<file path="src/rtl/fetch_pkg.sv">
// rtl/fetch_pkg.sv - shared FSM encoding and PC constants for the instruction fetch unit
package fetch_pkg;

    typedef enum logic [1:0] {
        IDLE    = 2'd0,
        WAIT    = 2'd1,
        DISCARD = 2'd2
    } fetch_state_e;

    localparam logic [15:0] PC_STEP          = 16'd2;
    localparam logic [15:0] DEFAULT_RESET_PC = 16'h0000;

    // 16-bit add wraps 16'hFFFE to 16'h0000 on its own
    function automatic logic [15:0] next_pc(input logic [15:0] pc);
        return pc + PC_STEP;
    endfunction

endpackage

</file>
<file path="src/rtl/fetch_buffer.sv">
// rtl/fetch_buffer.sv - synchronous FIFO holding {address, word} prefetch entries
module fetch_buffer #(
    parameter int DEPTH = 2,
    parameter int WIDTH = 32
) (
    input  logic                         clk,
    input  logic                         reset,
    input  logic                         push_i,
    input  logic                         pop_i,
    input  logic                         flush_i,
    input  logic [WIDTH-1:0]             wdata_i,
    output logic [WIDTH-1:0]             rdata_o,
    output logic [$clog2(DEPTH+1)-1:0]   count_o
);

    localparam int PTR_W = (DEPTH > 1) ? $clog2(DEPTH) : 1;
    localparam int CNT_W = $clog2(DEPTH + 1);

    logic [WIDTH-1:0] mem_q [DEPTH];
    logic [WIDTH-1:0] mem_d [DEPTH];
    logic [PTR_W-1:0] wr_ptr_q, wr_ptr_d;
    logic [PTR_W-1:0] rd_ptr_q, rd_ptr_d;
    logic [CNT_W-1:0] count_q, count_d;

    function automatic logic [PTR_W-1:0] ptr_inc(input logic [PTR_W-1:0] p);
        return (p == PTR_W'(DEPTH - 1)) ? '0 : p + 1'b1;
    endfunction

    always_comb begin
        mem_d    = mem_q;
        wr_ptr_d = wr_ptr_q;
        rd_ptr_d = rd_ptr_q;
        count_d  = count_q;
        if (flush_i) begin
            wr_ptr_d = '0;
            rd_ptr_d = '0;
            count_d  = '0;
        end else begin
            if (push_i) begin
                mem_d[wr_ptr_q] = wdata_i;
                wr_ptr_d        = ptr_inc(wr_ptr_q);
            end
            if (pop_i) begin
                rd_ptr_d = ptr_inc(rd_ptr_q);
            end
            case ({push_i, pop_i})
                2'b10:   count_d = count_q + 1'b1;
                2'b01:   count_d = count_q - 1'b1;
                default: count_d = count_q;
            endcase
        end
    end

    always_ff @(posedge clk) begin
        if (reset) begin
            for (int i = 0; i < DEPTH; i++) begin
                mem_q[i] <= '0;
            end
            wr_ptr_q <= '0;
            rd_ptr_q <= '0;
            count_q  <= '0;
        end else begin
            mem_q    <= mem_d;
            wr_ptr_q <= wr_ptr_d;
            rd_ptr_q <= rd_ptr_d;
            count_q  <= count_d;
        end
    end

    assign rdata_o = mem_q[rd_ptr_q];
    assign count_o = count_q;

endmodule

</file>
<file path="src/rtl/instruction_fetch_unit.sv">
// rtl/instruction_fetch_unit.sv - fetch FSM, PC and IR delivery; FETCH_MISALIGN_TRAP_EN adds a misaligned-redirect trap
module instruction_fetch_unit
    import fetch_pkg::*;
#(
    parameter int          DEPTH    = 2,
    parameter logic [15:0] RESET_PC = DEFAULT_RESET_PC
) (
    input  logic        CLK,
    input  logic        Reset,
    input  logic        input_Fetch_En,
    input  logic        input_Fetch_Next,
    input  logic        input_PC_Load,
    input  logic [15:0] input_PC_Value,
    input  logic [15:0] input_Mem_Data,
    input  logic        input_Mem_Valid,
    output logic        Output_Mem_Req,
    output logic [15:0] Output_Mem_Addr,
    output logic [15:0] Output_IR_Instru,
    output logic        Output_IR_Write,
    output logic [15:0] Output_Fetch_PC,
`ifdef FETCH_MISALIGN_TRAP_EN
    output logic        Output_Fetch_Misalign,
`endif
    output logic        Output_Fetch_Ready
);

    localparam int CNT_W = $clog2(DEPTH + 1);

    fetch_state_e     state_q, state_d;
    logic [15:0]      pc_q, pc_d;
    logic [15:0]      mem_addr_q, mem_addr_d;
    logic             ir_write_q, ir_write_d;
    logic [15:0]      ir_instru_q, ir_instru_d;
    logic [15:0]      ir_pc_q, ir_pc_d;

    logic             buf_push, buf_pop, buf_flush;
    logic [31:0]      buf_rdata;
    logic [CNT_W-1:0] buf_count;
    logic [15:0]      load_pc;
    logic             trap_block;

`ifdef FETCH_MISALIGN_TRAP_EN
    logic misalign_q, misalign_d;

    always_comb begin
        misalign_d = misalign_q;
        if (input_PC_Load) begin
            misalign_d = input_PC_Value[0];
        end
    end

    always_ff @(posedge CLK) begin
        if (Reset) misalign_q <= 1'b0;
        else       misalign_q <= misalign_d;
    end

    assign load_pc               = input_PC_Value;
    assign trap_block            = misalign_q;
    assign Output_Fetch_Misalign = misalign_q;
`else
    assign load_pc    = input_PC_Value & ~16'h0001;
    assign trap_block = 1'b0;
`endif

    fetch_buffer #(.DEPTH(DEPTH), .WIDTH(32)) u_buffer (
        .clk     (CLK),
        .reset   (Reset),
        .push_i  (buf_push),
        .pop_i   (buf_pop),
        .flush_i (buf_flush),
        .wdata_i ({mem_addr_q, input_Mem_Data}),
        .rdata_o (buf_rdata),
        .count_o (buf_count)
    );

    always_comb begin
        state_d     = state_q;
        pc_d        = pc_q;
        mem_addr_d  = mem_addr_q;
        ir_write_d  = 1'b0;
        ir_instru_d = ir_instru_q;
        ir_pc_d     = ir_pc_q;
        buf_push    = 1'b0;
        buf_pop     = 1'b0;
        buf_flush   = 1'b0;

        if (!input_PC_Load && input_Fetch_Next && (buf_count != '0)) begin
            buf_pop     = 1'b1;
            ir_write_d  = 1'b1;
            ir_instru_d = buf_rdata[15:0];
            ir_pc_d     = buf_rdata[31:16];
        end

        case (state_q)
            IDLE: begin
                // buffer count already includes nothing outstanding while idle
                if (input_Fetch_En && !input_PC_Load && !trap_block &&
                    (buf_count < CNT_W'(DEPTH))) begin
                    state_d    = WAIT;
                    mem_addr_d = pc_q;
                end
            end
            WAIT: begin
                if (input_Mem_Valid) begin
                    if (!input_PC_Load) begin
                        buf_push = 1'b1;
                        pc_d     = next_pc(pc_q);
                    end
                    state_d = IDLE;
                end else if (input_PC_Load) begin
                    state_d = DISCARD;
                end
            end
            DISCARD: begin
                if (input_Mem_Valid) begin
                    state_d = IDLE;
                end
            end
            default: state_d = IDLE;
        endcase

        if (input_PC_Load) begin
            buf_flush = 1'b1;
            pc_d      = load_pc;
        end
    end

    always_ff @(posedge CLK) begin
        if (Reset) begin
            state_q     <= IDLE;
            pc_q        <= RESET_PC;
            mem_addr_q  <= RESET_PC;
            ir_write_q  <= 1'b0;
            ir_instru_q <= 16'h0000;
            ir_pc_q     <= 16'h0000;
        end else begin
            state_q     <= state_d;
            pc_q        <= pc_d;
            mem_addr_q  <= mem_addr_d;
            ir_write_q  <= ir_write_d;
            ir_instru_q <= ir_instru_d;
            ir_pc_q     <= ir_pc_d;
        end
    end

    assign Output_Mem_Req     = (state_q != IDLE);
    assign Output_Mem_Addr    = mem_addr_q;
    assign Output_IR_Write    = ir_write_q;
    assign Output_IR_Instru   = ir_instru_q;
    assign Output_Fetch_PC    = ir_pc_q;
    assign Output_Fetch_Ready = (buf_count != '0);

endmodule
</file>
<file path="config.mk">
export PLATFORM = ihp-sg13g2
export DESIGN_NAME = instruction_fetch_unit
export DESIGN_NICKNAME = d
export VERILOG_FILES = /design/src/rtl/fetch_pkg.sv /design/src/rtl/fetch_buffer.sv /design/src/rtl/instruction_fetch_unit.sv
export SDC_FILE = /design/constraint.sdc
export NUM_CORES = 1
export LEC_CHECK = 0
export BUFFER_PORTS_ARGS = -buffer_cell sg13g2_buf_2
export CAP_MARGIN = 20
export CORE_MARGIN = 20
export CORE_UTILIZATION = 50
export DETAILED_ROUTE_END_ITERATION = 6
export GPL_TIMING_DRIVEN = 0
export PLACE_DENSITY = 0.68
export SETUP_SLACK_MARGIN = 0.2
export SYNTH_ARGS = -nofsm -noshare
export SYNTH_HDL_FRONTEND = slang
export SYNTH_SLANG_ARGS = --single-unit
</file>
<file path="constraint.sdc">
create_clock -name CLK -period 2.9 [get_ports CLK]
set_input_delay 0.29 -clock CLK [delete_from_list [all_inputs] [get_ports CLK]]
set_output_delay 0.29 -clock CLK [all_outputs]
set_load 0.1 [all_outputs]
</file>
* Word level (Yosys, flattened, before mapping)
Cells that the tools add are included.
** Storage, ports and cells
- Input bits :: 38
- Memory bits (read-only) :: 0
- Register bits after elaboration :: 135
- Bits in writable memories :: 0
- Memories :: 0
- Bits in latches :: 0
- Word-level logic and storage cells :: 72
** Operators by class
- Reductions and logical operators :: 19
- Mux-type cells :: 22
- Multipliers :: 0
- Order comparisons :: 4
- Eq/ne operators :: 7
- Shift operators :: 0
- Divide/modulo/power cells :: 0
- Bitwise operators :: 3
- Add/subtract/negate cells :: 5
** Operators with widths (number)
- two-way mux 32 bit :: 4
- bitwise mux 64 bit :: 1
- two-way mux 16 bit :: 3
- demux 32 bit (select 1 bit) :: 1
- adder 16 x 2 -> 16 bit, second input constant :: 1
- nonzero test 2 bit :: 5
- two-way mux 2 bit :: 4
- AND reduction 2 bit :: 4
- two-way mux 1 bit :: 7
- case mux 2 bit (3 select lines) :: 1
- logical AND 1 bit :: 5
- == test 2 x 1 -> 1 bit, second input constant :: 2
- == test 2 bit, second input constant :: 2
- >= comparator 2 bit, second input constant :: 2
- != test 2 bit, second input constant :: 2
- NOT 1 -> 2 bit :: 2
- case mux 2 bit (2 select lines) :: 1
- OR reduction 2 bit :: 2
- != test 3 bit, second input constant :: 1
- AND reduction 3 bit :: 1
- adder 1 bit, second input constant :: 2
- adder 2 x 1 -> 2 bit, second input constant :: 1
- zero test 2 bit :: 1
- less-than comparator 2 x 1 -> 1 bit, second input constant :: 1
- 4 further kinds :: 4

* Depth between registers and ports, before layout
Gate-level depths: netlist of run 1.
- Depth after elaboration :: 6
- Gate-level depth with buffers :: 7
- Mapped depth without buffers :: 4

* Hierarchy
From an unflattened synthesis of run 1, not the netlist that was laid out.
** Second synthesis, totals
- Cell total of the unflattened synthesis :: 693
- Area total of the unflattened synthesis :: 12250.8 µm²
** By module, submodules not included
- fetch_buffer :: cells an instance 348, instances 1, sequential area each 3331.2 µm², area an instance 6553.6 µm²
- instruction_fetch_unit :: cells an instance 345, instances 1, sequential area each 3184.3 µm², area an instance 5697.2 µm²

* Worst setup path before layout of run 1
OpenSTA, ideal clock, no wires.
- Path kind :: input to register
- Start point :: input port input_Mem_Valid
- End point :: register u_buffer.mem_q[17] in the netlist's numbering
- Cell stages on the path :: 6
- Required time :: 2.772 ns
- Data arrival time :: 0.975 ns
- Library setup time :: 0.128 ns
- Slack :: 1.797 ns
- Buffers on the path :: 2
- Cell sequence :: nand3b_1 buf_4 nor3_2 buf_8 nand2_2 a21oi_2
** Between the ends
- Word-level cells in the longest chain between the ends :: 3
** Ends and longest elaborated chain
- from (decl) :: RTL line instruction_fetch_unit.sv:15 : input logic input_Mem_Valid,
- two-way mux 1 bit :: RTL line instruction_fetch_unit.sv:104 : if (input_Mem_Valid) begin
- two-way mux 1 bit :: RTL line instruction_fetch_unit.sv:94 : case (state_q)
- AND reduction 2 bit (no line)
- to (signal assigned) :: RTL line fetch_buffer.sv:63 : mem_q <= mem_d;
- to (decl) :: RTL line fetch_buffer.sv:19 : logic [WIDTH-1:0] mem_q [DEPTH];
No other way between the ends.
A chain may end at the register's enable or synchronous reset.

* Worst setup path in the final report of run 1
- Start point :: register state_q[0]
- End point :: register u_buffer.mem_q[6] in the netlist's numbering
** Between the ends
- Word-level cells in the longest chain between the ends :: 3
** Ends and longest elaborated chain
- from (decl) :: RTL line instruction_fetch_unit.sv:29 : fetch_state_e state_q, state_d;
- from (signal assigned) :: RTL line instruction_fetch_unit.sv:137 : state_q <= state_d;
- == test 2 x 1 -> 1 bit :: RTL line instruction_fetch_unit.sv:94
- two-way mux 1 bit :: RTL line instruction_fetch_unit.sv:94
- AND reduction 2 bit (no line)
No other way between the ends.

==> results of run 1 <==
[power by group through the flow]
| stage | registers, W | clock network (W) | logic, W |
|---|---|---|---|
| final | 0.00248 | 0.00230 | 0.000197 |
| after global routing | 0.00248 | 0.00241 | 0.000215 |
| after CTS | 0.00248 | 0.00232 | 0.000194 |
| after detailed placement | 0.00250 | 0 | 0.000192 |
| after global placement | 0.00250 | 0 | 0.000179 |
| after floorplan | 0.00252 | 0 | 0.000102 |
[stage by stage]
step / cells / cell area, um^2 / utilization / total power (W) / setup WS, ns
final: 979 / 15300 / 0.679 / 0.00498 / 1.19
after detailed placement: 928 / 13800 / 0.612 / 0.00269 / 1.08
after global routing: 979 / 15300 / 0.679 / 0.00510 / 1.10
after floorplan: 800 / 12700 / - / 0.00262 / 1.80
after global placement: 884 / 13500 / 0.598 / 0.00268 / 1.57
after CTS: 979 / 15300 / 0.679 / 0.00499 / 1.21
[kinds of logic after synthesis]
group	Yosys count
XOR/XNOR	9
buffers and inverters	62
AND/OR/NAND/NOR	330
other	2
multiplexers	35
AO/OA/AOI/OAI	102
flip-flops	130
[worst max-delay path: stages (launching register included)]
cell	delay (ns)
dfrbpq_1	0.23
nand3b_1	0.17
buf_4	0.13
buf_1	0.16
nor3_2	0.28
buf_8	0.16
buf_1	0.26
nand2_2	0.11
a21oi_2	0.07
[cells in the final DEF, fill, tap and decap left out, types with 6 or more instances in the layout]
cell and count:
or2_1 6, a21oi_1 58, buf_2 95, dfrbpq_1 130, nand2b_1 33, buf_8 44, a21oi_2 34, mux2_1 35
xnor2_1 8, tiehi 130, inv_1 11, and4_1 7, buf_1 70, buf_16 16, nor2_1 83, nand2_2 32
nand2_1 100, nor3_1 38, o21ai_1 7
[sequential cells by signal (all words and copies together) (netlist names), 2 cells and up]
name,count
Output_Mem_Addr,15
u_buffer.count_o,2
Output_Fetch_PC,15
u_buffer.mem_q,62
Output_IR_Instru,16
pc_q,15
state_q,2
[metal layers]
layer	up-vias	wire (um)
Metal1	2817	-
Metal2	2411	13800
Metal3	102	11400
Metal4	2	545
Metal5	-	20
[layout make-up]
type,count,area [um^2]
clock buffers,49,1500
tie cells,132,958
plain buffers,53,621
multi-input cells,476,4740
fillers,1076,7240
inverters,9,49.0
flip-flops and latches,130,6370
clock inverters,2,10.9
repair buffers,128,1080
[worst max-delay path by stage]
stage               cells after the start                              end                    start  slack, ns
finish                                  8   u_buffer.mem_q[6]$_SDFFE_PP0P_  state_q[0]$_SDFFE_PP0P_       1.19
global route                            8  u_buffer.mem_q[13]$_SDFFE_PP0P_  state_q[0]$_SDFFE_PP0P_       1.10
global placement                        7  u_buffer.mem_q[12]$_SDFFE_PP0P_          input_Mem_Valid       1.57
floorplan                               6  u_buffer.mem_q[17]$_SDFFE_PP0P_          input_Mem_Valid       1.80
CTS                                     8  u_buffer.mem_q[22]$_SDFFE_PP0P_  state_q[0]$_SDFFE_PP0P_       1.21
detailed placement                      9   u_buffer.mem_q[6]$_SDFFE_PP0P_          input_Mem_Valid       1.08
[Yosys cell counts, types with 8 or more instances]
| cell | n | share of area |
|---|---|---|
| nand2_1 | 100 | 0.062 |
| buf_1 | 26 | 0.016 |
| a21oi_2 | 34 | 0.042 |
| buf_2 | 11 | 0.0085 |
| nor3_1 | 38 | 0.029 |
| mux2_1 | 35 | 0.054 |
| xnor2_1 | 8 | 0.0098 |
| inv_1 | 9 | 0.0042 |
| dfrbpq_1 | 130 | 0.54 |
| a21oi_1 | 58 | 0.045 |
| nand2_2 | 32 | 0.030 |
| nor2_1 | 83 | 0.051 |
| buf_8 | 11 | 0.022 |
| nand2b_1 | 33 | 0.025 |
==> run_results.csv, run 1 <==
group,metric,value,unit
logic_synthesis,synth_xor_area_frac,0.0111,
die,fp.dieArea,0.0375,mm^2
timing,hold_slack,0.0749,ns
die,taps,0,
grt,grt_max_degree,17,
critical_path,rr_endpoint,"u_buffer.mem_q[6]$_SDFFE_PP0P_",
timing,period_share,0.589,
min_path,hp-start,"input_Mem_Valid",
critical_path,r2r_slack,1.19,ns
die,core,0.0226,mm^2
grt,grt_remaining_overflow,0,
cells_and_area,nets,1017,
grt,antenna_found_initial,0,
logic_synthesis,synth-simple-area-share,0.242,
timing,final-setup-viol-count,0,
timing,period_needed,1.71,ns
min_path,hold_path_class,"primary input to register",
drt,ant_nets,0,
clock_tree,htreeDepth,5,
outcome,status,"complete, but fails checks",
timing,fin_setup_tns,0,ns
drt,vias,5332,
clock_tree,holdBufCountCts,0,
grt,metal4_usage,0.000600,
critical_path,cp-start-kind,"register",
cells_and_area,drive_gt1_frac,0.238,
logic_synthesis,synth-main-ff-cell,"dfrbpq_1",
timing,drv_fanout,1,
power,vdd_drop_max,5230,uV
critical_path,worstPathArrival,1.94,ns
logic_synthesis,syn-cell-area,0.0118,mm^2
drt,drtIter0Drc,287,
logic_synthesis,yosys_warnings,1,
die,initial_utilization,0.523,
min_path,whs_endpoint,"state_q[1]$_SDFFE_PP0P_",
drt,via_per_inst,5.45,
clock_tree,cts_made_buffers,49,
die,die_w,194,um
grt,grt_first_pass_wirelength,39.5,mm
logic_synthesis,synth_compound_area_frac,0.0951,
power,p_switching,0.000822,W
drt,drcViolationCount,0,
clock_tree,postCtsSetupRepairBufs,0,
place,port_buffers,84,
place,gp_congestion,0.521,
critical_path,critPathMaxFanout,8,
die,num_io_pins,89,
clock_tree,post_cts_resized,0,
power,power_frac_comb,0.040,
drt,routed_wl,25.7,mm
logic_synthesis,syn_inst,670,
grt,grt_pass1_vias,5710,
timing,skew,0.00451,ns
job,maxCapViolCount,0,
power,power_leakage,552,nW
grt,grtUsageTotal,0.0947,
drt,wire_per_inst,26.3,um
timing,rsz0062_at_grt,"no",
logic_synthesis,synth_seq_cells,130,
drt,dr.pass1.iters,5,
power,seq_power_share,0.498,
cells_and_area,antennaDiodeCount,0,
die,die_h,194,um
clock_tree,root_buffer,"buf_8",
place,dp_hpwl,19.8,mm
clock_tree,cts_tree,"built",
cells_and_area,syn2layout_area_growth,30.0,%
critical_path,crit_path_end_kind,"register",
timing,tightest_slew,0.363,ns
timing,hold_viol_final,0,
power,clockPowerShare,0.462,
critical_path,r2r-start,"state_q[0]$_SDFFE_PP0P_",
timing,relSlewSlack,0.855,
power,internal_power,0.00416,W
logic_synthesis,ys_seq_area_frac,0.540,
clock_tree,numClockSinks,130,
timing,fmax,0.586,GHz
logic_synthesis,synth_comb_area_leader,"simple AND/OR/NAND/NOR gates",
min_path,holdPathStages,2,
clock_tree,clk-insertion-delay-late,0.37,ns
logic_synthesis,synth_mux_area_frac,0.0538,
critical_path,reg2reg_depth,8,
critical_path,cp.required,3.13,ns
clock_tree,path_clk_slew,0.02,ns
power,switching_share,0.165,
logic_synthesis,yosysUniqueCellTypes,35,
critical_path,setup.worst_path.class,"register to register",
power,powerDensity,325,mW/mm^2
timing,drv_slew,0,
outcome,violations,"fanout limit",
clock_tree,cts.path.max_buffers,3,
die,std_cell_rows,39,
grt,grt_util_metal2,0.238,
grt,grt_busiest_layer,"Metal2",
grt,grtUsagemetal3,0.150,
logic_synthesis,synth_area_per_cell,17.6,um^2
(Power assumes the default switching activity.)
==> run 2, diff against run 1 <==
Settings changed: ABC_AREA set to 1, PLACE_DENSITY 0.68 to 0.72.
Clock period 2.9 ns to 1.4 ns, I/O delays scaled along.
==> run 2 against run 1 <==
Effect of this change:
- the flow finishes with violations (hold timing, fanout limit)
- via count up 11%
- cell area rose by 2.7%
- largest cell class unchanged
- first-iteration DRC count rose by 53%
- sequential power is 110% higher
- area after synthesis fell by 9.1%
- critical path depth is 3 higher
==> run_results.csv, run 2 <==
group,metric,value,unit
outcome,status,"complete, but fails checks",
outcome,violations,"hold timing, fanout limit",
timing,hold_slack,-0.0507,ns
clock_tree,htreeDepth,5,
drt,drcViolationCount,0,
critical_path,setup.worst_path.class,"register to register",
timing,final-setup-viol-count,0,
die,die_h,186,um
grt,grtUsagemetal3,0.155,
timing,period_needed,1.38,ns
logic_synthesis,synth_most_common_cell,"a21oi_1",
clock_tree,root_buffer,"buf_8",
critical_path,slowest_stage,"dfrbpq_2",
die,core,0.0210,mm^2
grt,grt_util_metal2,0.261,
cells_and_area,n_fill_cell,889,
cells_and_area,regMostFlops,"u_buffer.mem_q",
logic_synthesis,synth-main-ff-cell,"dfrbpq_1",
logic_synthesis,synth_area_leaders,"dfrbpq_1 (59%), a21oi_1 (13%), o21ai_1 (9.8%), inv_1 (4.2%), nor2_1 (3.3%)",
grt,grt_busiest_layer,"Metal2",
min_path,hold_path_class,"primary input to register",
die,fp.dieArea,0.0347,mm^2
power,total_power,0.0106,W
grt,grtUsageTotal,0.101,
critical_path,cp_common_cell,"nor3_2",
drt,wire_per_inst,27.2,um
critical_path,cp_slowest_stage_delay,0.20,ns
clock_tree,clk-insertion-delay-late,0.37,ns
grt,grt_remaining_overflow,0,
logic_synthesis,synth_common_cells,"a21oi_1 (154), dfrbpq_1 (130), o21ai_1 (116), inv_1 (83), nor2_1 (48)",
place,dp_slack,-0.353,ns
logic_synthesis,synth_top_area_share,0.594,
timing,drv_slew,0,
critical_path,cp.required,1.64,ns
timing,drv_fanout,1,
critical_path,worstPathArrival,1.61,ns
timing,tightest_slew,0.251,ns
die,initial_utilization,0.511,
cells_and_area,largest_register_ffs,62,
critical_path,critPathMaxFanout,3,
drt,routed_wl,27.8,mm
clock_tree,cts.path.max_buffers,3,
logic_synthesis,synth_top_area_cell,"dfrbpq_1",
die,die_w,186,um
critical_path,critPathBufInv,4,
cells_and_area,fin_area,0.0157,mm^2
die,std_cell_rows,38,
drt,ant_nets,0,
cells_and_area,antennaDiodeCount,0,
die,num_io_pins,89,
grt,grt_max_degree,17,
timing,period_share,0.984,
place,port_buffers,84,
timing,relSlewSlack,0.900,
grt,metal4_usage,0.00144,
timing,hold_viol_final,4,
critical_path,crit_path_end_kind,"register",
power,power_leakage,461,nW
place,placed_area,0.0128,mm^2
timing,rsz0062_at_grt,"yes",
cells_and_area,syn2layout_area_growth,46.9,%
grt,antenna_found_initial,0,
logic_synthesis,yosys_warnings,1,
power,powerDensity,670,mW/mm^2
clock_tree,numClockSinks,130,
grt,grt_first_pass_wirelength,39.4,mm
logic_synthesis,syn-cell-area,0.0107,mm^2
grt,grt_pass1_vias,5706,
cells_and_area,layout_common_cells,"a21oi_1 (153), tiehi (130), dfrbpq_1 (123)",
logic_synthesis,ys_seq_area_frac,0.594,
clock_tree,cts_made_buffers,49,
logic_synthesis,synth_seq_cells,130,
die,taps,0,
clock_tree,cts_tree,"built",
power,vdd_drop_max,5240,uV
critical_path,cp-start-kind,"register",
clock_tree,holdBufCountCts,23,
place,gp_congestion,0.514,
cells_and_area,final_common_cell,"a21oi_1",
critical_path,critPathTopFamily,"simple AND/OR/NAND/NOR gates",
clock_tree,path_clk_slew,0.03,ns
cells_and_area,nets,1059,
timing,fmax,0.726,GHz
drt,vias,5902,
drt,via_per_inst,5.78,
cells_and_area,utilization,0.751,
logic_synthesis,synth_area_per_cell,16.6,um^2
cells_and_area,drive_gt1_frac,0.218,
drt,drtIter0Drc,438,
critical_path,crit_chain,"inv_4 -> nor3_2 -> nand4_1 -> buf_2 -> nor3_2 -> nand3_1 -> nor3_2 -> inv_2 -> buf_1 -> nand3_1 -> a21oi_1",
timing,fin_ws,0.0230,ns
job,maxCapViolCount,0,
logic_synthesis,syn_inst,646,
place,dp_hpwl,18.9,mm
drt,dr.pass1.iters,5,
logic_synthesis,yosysUniqueCellTypes,28,
timing,skew,0.0153,ns
-- run 2: through the flow --
step,instances,TNS [ns]
after floorplan,776,0
after global placement,860,-2.88
after detailed placement,906,-13.27
after CTS,994,-0.0242
after global routing,1021,-0.601
final,1021,0
-- run 2: area by class of cell --
type	count	area [um^2]	share of cell area
Buffer	51	659	0.0418
Clock buffer	49	1500	0.0955
Clock inverter	2	10.9	0.000691
Inverter	84	479	0.0304
Multi-Input combinational cell	379	3510	0.223
Sequential cell	130	6380	0.405
Tie cell	132	958	0.0609
Timing Repair Buffer	194	2240	0.142
-- run 2: what timing repair did --
action	in CTS	in global routing
setup endpoints to repair	101	95
setup buffers	14	27
gates cloned	0	0
pin swaps	13	31
hold endpoints to repair	41	4
resized for setup	53	64
-- run 2: kinds of logic after synthesis --
family / Yosys count / synth area share
flip-flops: 130 / 0.594
buffers and inverters: 135 / 0.0813
AO/OA/AOI/OAI: 285 / 0.245
XOR/XNOR: 6 / 0.00813
AND/OR/NAND/NOR: 88 / 0.0696
other: 2 / 0.00135
-- run 2: layer usage --
layer | vias up | wire length, um
Metal1 | 2917 | -
Metal2 | 2709 | 14600
Metal3 | 274 | 11400
Metal4 | 2 | 1790
Metal5 | - | 1
-- run 2: report_power, final --
part / internal, W / switching [W]
combinational: 0.000175 / 0.000395
sequential: 0.00514 / 0.0000413
clock: 0.00339 / 0.00141
total: 0.00870 / 0.00185
-- run 2: final timing paths --
check                                                startpoint                              end  slack, ns  cells after the start
worst max register to register             pc_q[3]$_SDFFE_PP0P_            pc_q[13]$_SDFFE_PP0P_       0.02                     11
worst max-delay path                       pc_q[3]$_SDFFE_PP0P_            pc_q[13]$_SDFFE_PP0P_       0.02                     11
worst min-delay path                                      Reset            pc_q[14]$_SDFFE_PP0P_      -0.05                      2
worst min register to register  u_buffer.mem_q[59]$_SDFFE_PP0P_  u_buffer.mem_q[59]$_SDFFE_PP0P_       0.29                      2
==> run 3, diff against run 2 <==
Settings changed: CTS_CLUSTER_DIAMETER set to 60, HOLD_SLACK_MARGIN set to 0.08.
==> run 3 against run 2 <==
Effect of this change:
- the flow still finishes with violations (hold timing, fanout limit)
- cell area up 1.1%
- hold slack better by 0.0024 ns
- via count down 1.3%
- fmax down 0.40%
- die area unchanged
- setup slack worse by 0.0055 ns
- utilization up 0.84 points
- clock skew down 0.0047 ns
- wire length down 0.62%
- combinational power up 2%
- count of clock-buffer cells in the layout unchanged
==> run_results.csv, run 3 (synthesized netlist as in run 2, its figures left out) <==
group,metric,value,unit
grt,grtUsageTotal,0.102,
critical_path,rr_endpoint,"pc_q[7]$_SDFFE_PP0P_",
drt,drtIter0Drc,446,
drt,ant_nets,0,
timing,tightest_slew,0.256,ns
grt,grt_pass1_vias,5729,
drt,drcViolationCount,0,
min_path,holdPathStages,2,
critical_path,r2r_slack,0.02,ns
critical_path,r2r-start,"pc_q[3]$_SDFFE_PP0P_",
drt,dr.pass1.iters,4,
cells_and_area,utilization,0.760,
critical_path,crit_path_end_kind,"register",
critical_path,cp_slowest_stage_delay,0.20,ns
power,vdd_drop_max,6410,uV
die,fp.dieArea,0.0347,mm^2
grt,grt_max_degree,17,
critical_path,worstPathArrival,1.62,ns
critical_path,slowest_stage,"dfrbpq_2",
timing,rsz0062_at_grt,"yes",
grt,grt_remaining_overflow,0,
timing,hold_slack,-0.0484,ns
outcome,status,"complete, but fails checks",
die,num_io_pins,89,
critical_path,setup.worst_path.class,"register to register",
drt,wire_per_inst,26.9,um
clock_tree,path_clk_slew,0.03,ns
place,dp_hpwl,18.9,mm
timing,relSlewSlack,0.898,
timing,period_needed,1.38,ns
die,std_cell_rows,38,
power,powerDensity,664,mW/mm^2
power,total_power,0.0106,W
clock_tree,cts_made_buffers,49,
critical_path,critPathBufInv,9,
timing,period_share,0.987,
cells_and_area,layout_common_cells,"a21oi_1 (153), tiehi (130), dfrbpq_1 (123)",
cells_and_area,antennaDiodeCount,0,
die,core,0.0210,mm^2
critical_path,cp_common_cell,"buf_1",
min_path,hold_path_class,"primary input to register",
drt,via_per_inst,5.67,
drt,routed_wl,27.6,mm
die,die_h,186,um
cells_and_area,finalNonFillerCells,1027,
min_path,whs_endpoint,"pc_q[4]$_SDFFE_PP0P_",
clock_tree,holdBufCountCts,30,
cells_and_area,drive_gt1_frac,0.215,
critical_path,crit_chain,"inv_4 -> nor3_2 -> buf_1 -> buf_1 -> buf_1 -> buf_1 -> buf_1 -> buf_1 -> buf_1 -> buf_2 -> nand3_1 -> nand2b_1 -> nand3_1 -> a21oi_1",
cells_and_area,n_fill_cell,861,
die,initial_utilization,0.511,
cells_and_area,fin_area,0.0159,mm^2
critical_path,cp-start-kind,"register",
grt,grt_first_pass_wirelength,39.5,mm
die,die_w,186,um
grt,grt_util_metal2,0.263,
cells_and_area,nets,1065,
min_path,hp-start,"Reset",
place,placed_area,0.0128,mm^2
timing,fmax,0.723,GHz
cells_and_area,syn2layout_area_growth,48.5,%
cells_and_area,largest_register_ffs,62,
die,taps,0,
grt,metal4_usage,0.00144,
critical_path,critPathMaxFanout,4,
timing,drv_fanout,1,
grt,grt_busiest_layer,"Metal2",
place,gp_congestion,0.514,
place,dp_cells,906,
timing,final-setup-viol-count,0,
timing,skew,0.0106,ns
clock_tree,numClockSinks,130,
grt,grtUsagemetal3,0.154,
clock_tree,root_buffer,"buf_8",
clock_tree,cts_tree,"built",
clock_tree,cts.path.max_buffers,3,
cells_and_area,final_common_cell,"a21oi_1",
cells_and_area,seq_area,0.00638,mm^2
cells_and_area,regMostFlops,"u_buffer.mem_q",
outcome,violations,"hold timing, fanout limit",
critical_path,critPathTopFamily,"buffers and inverters",
cells_and_area,multi_input_area,0.00351,mm^2
clock_tree,clk-insertion-delay-late,0.37,ns
grt,antenna_found_initial,0,
clock_tree,htreeDepth,5,
timing,drv_slew,0,
drt,vias,5826,
critical_path,cp.required,1.64,ns
job,maxCapViolCount,0,
place,port_buffers,84,
timing,hold_viol_final,4,
critical_path,reg2reg_depth,14,
power,power_leakage,457,nW
==> run 3: repair_timing <==
item / 4_1_cts / 5_1_grt
endpoints found under the setup margin: 101 / 95
setup buffers: 14 / 26
gates resized for setup: 53 / 67
pin swaps: 13 / 26
endpoints found under the hold margin: 49 / 4
==> run 3: cell type report <==
cell class	count	share of cell area
buffer	51	0.0432
clock buffer	49	0.0945
clock inverter	2	0.000684
inverter	84	0.0301
multi-input combinational	379	0.220
sequential	130	0.401
tie	132	0.0602
timing repair buffer	200	0.150
==> run 3: report_power, final <==
part / switching [W] / internal, W
logic: 0.000397 / 0.000187
registers: 0.0000417 / 0.00514
clock network: 0.00142 / 0.00339
total: 0.00185 / 0.00872
==> run 3: stage by stage <==
step                setup TNS, ns  hold WS, ns  setup slack (ns)
floorplan                       0        0.240           0.00900
global placement            -2.88        0.279            -0.250
detailed placement         -13.27        0.284            -0.353
CTS                       -0.0242      -0.0591           -0.0154
global route               -0.604      -0.0541            -0.138
finish                          0      -0.0484            0.0175
==> run 3: worst max-delay path by stage <==
stage	startpoint	end	slack (ns)	cells past startpoint
4_1_cts	pc_q[1]$_SDFFE_PP0P_	pc_q[15]$_SDFFE_PP0P_	-0.02	11
2_1_floorplan	u_buffer.count_o[0]$_SDFFE_PP0P_	Output_Fetch_PC[12]$_SDFFE_PP0P_	0.009	7
3_3_place_gp	pc_q[1]$_SDFFE_PP0P_	pc_q[14]$_SDFFE_PP0P_	-0.25	10
3_5_place_dp	pc_q[2]$_SDFFE_PP0P_	pc_q[14]$_SDFFE_PP0P_	-0.35	10
5_1_grt	pc_q[1]$_SDFFE_PP0P_	pc_q[14]$_SDFFE_PP0P_	-0.14	11
6_report	pc_q[3]$_SDFFE_PP0P_	pc_q[7]$_SDFFE_PP0P_	0.02	14
==> run 3: layer usage <==
metal   routed length (um)  part of all wire
Metal5                   0                 0
Metal4                1410             0.051
Metal3               11200              0.41
Metal2               15000              0.54
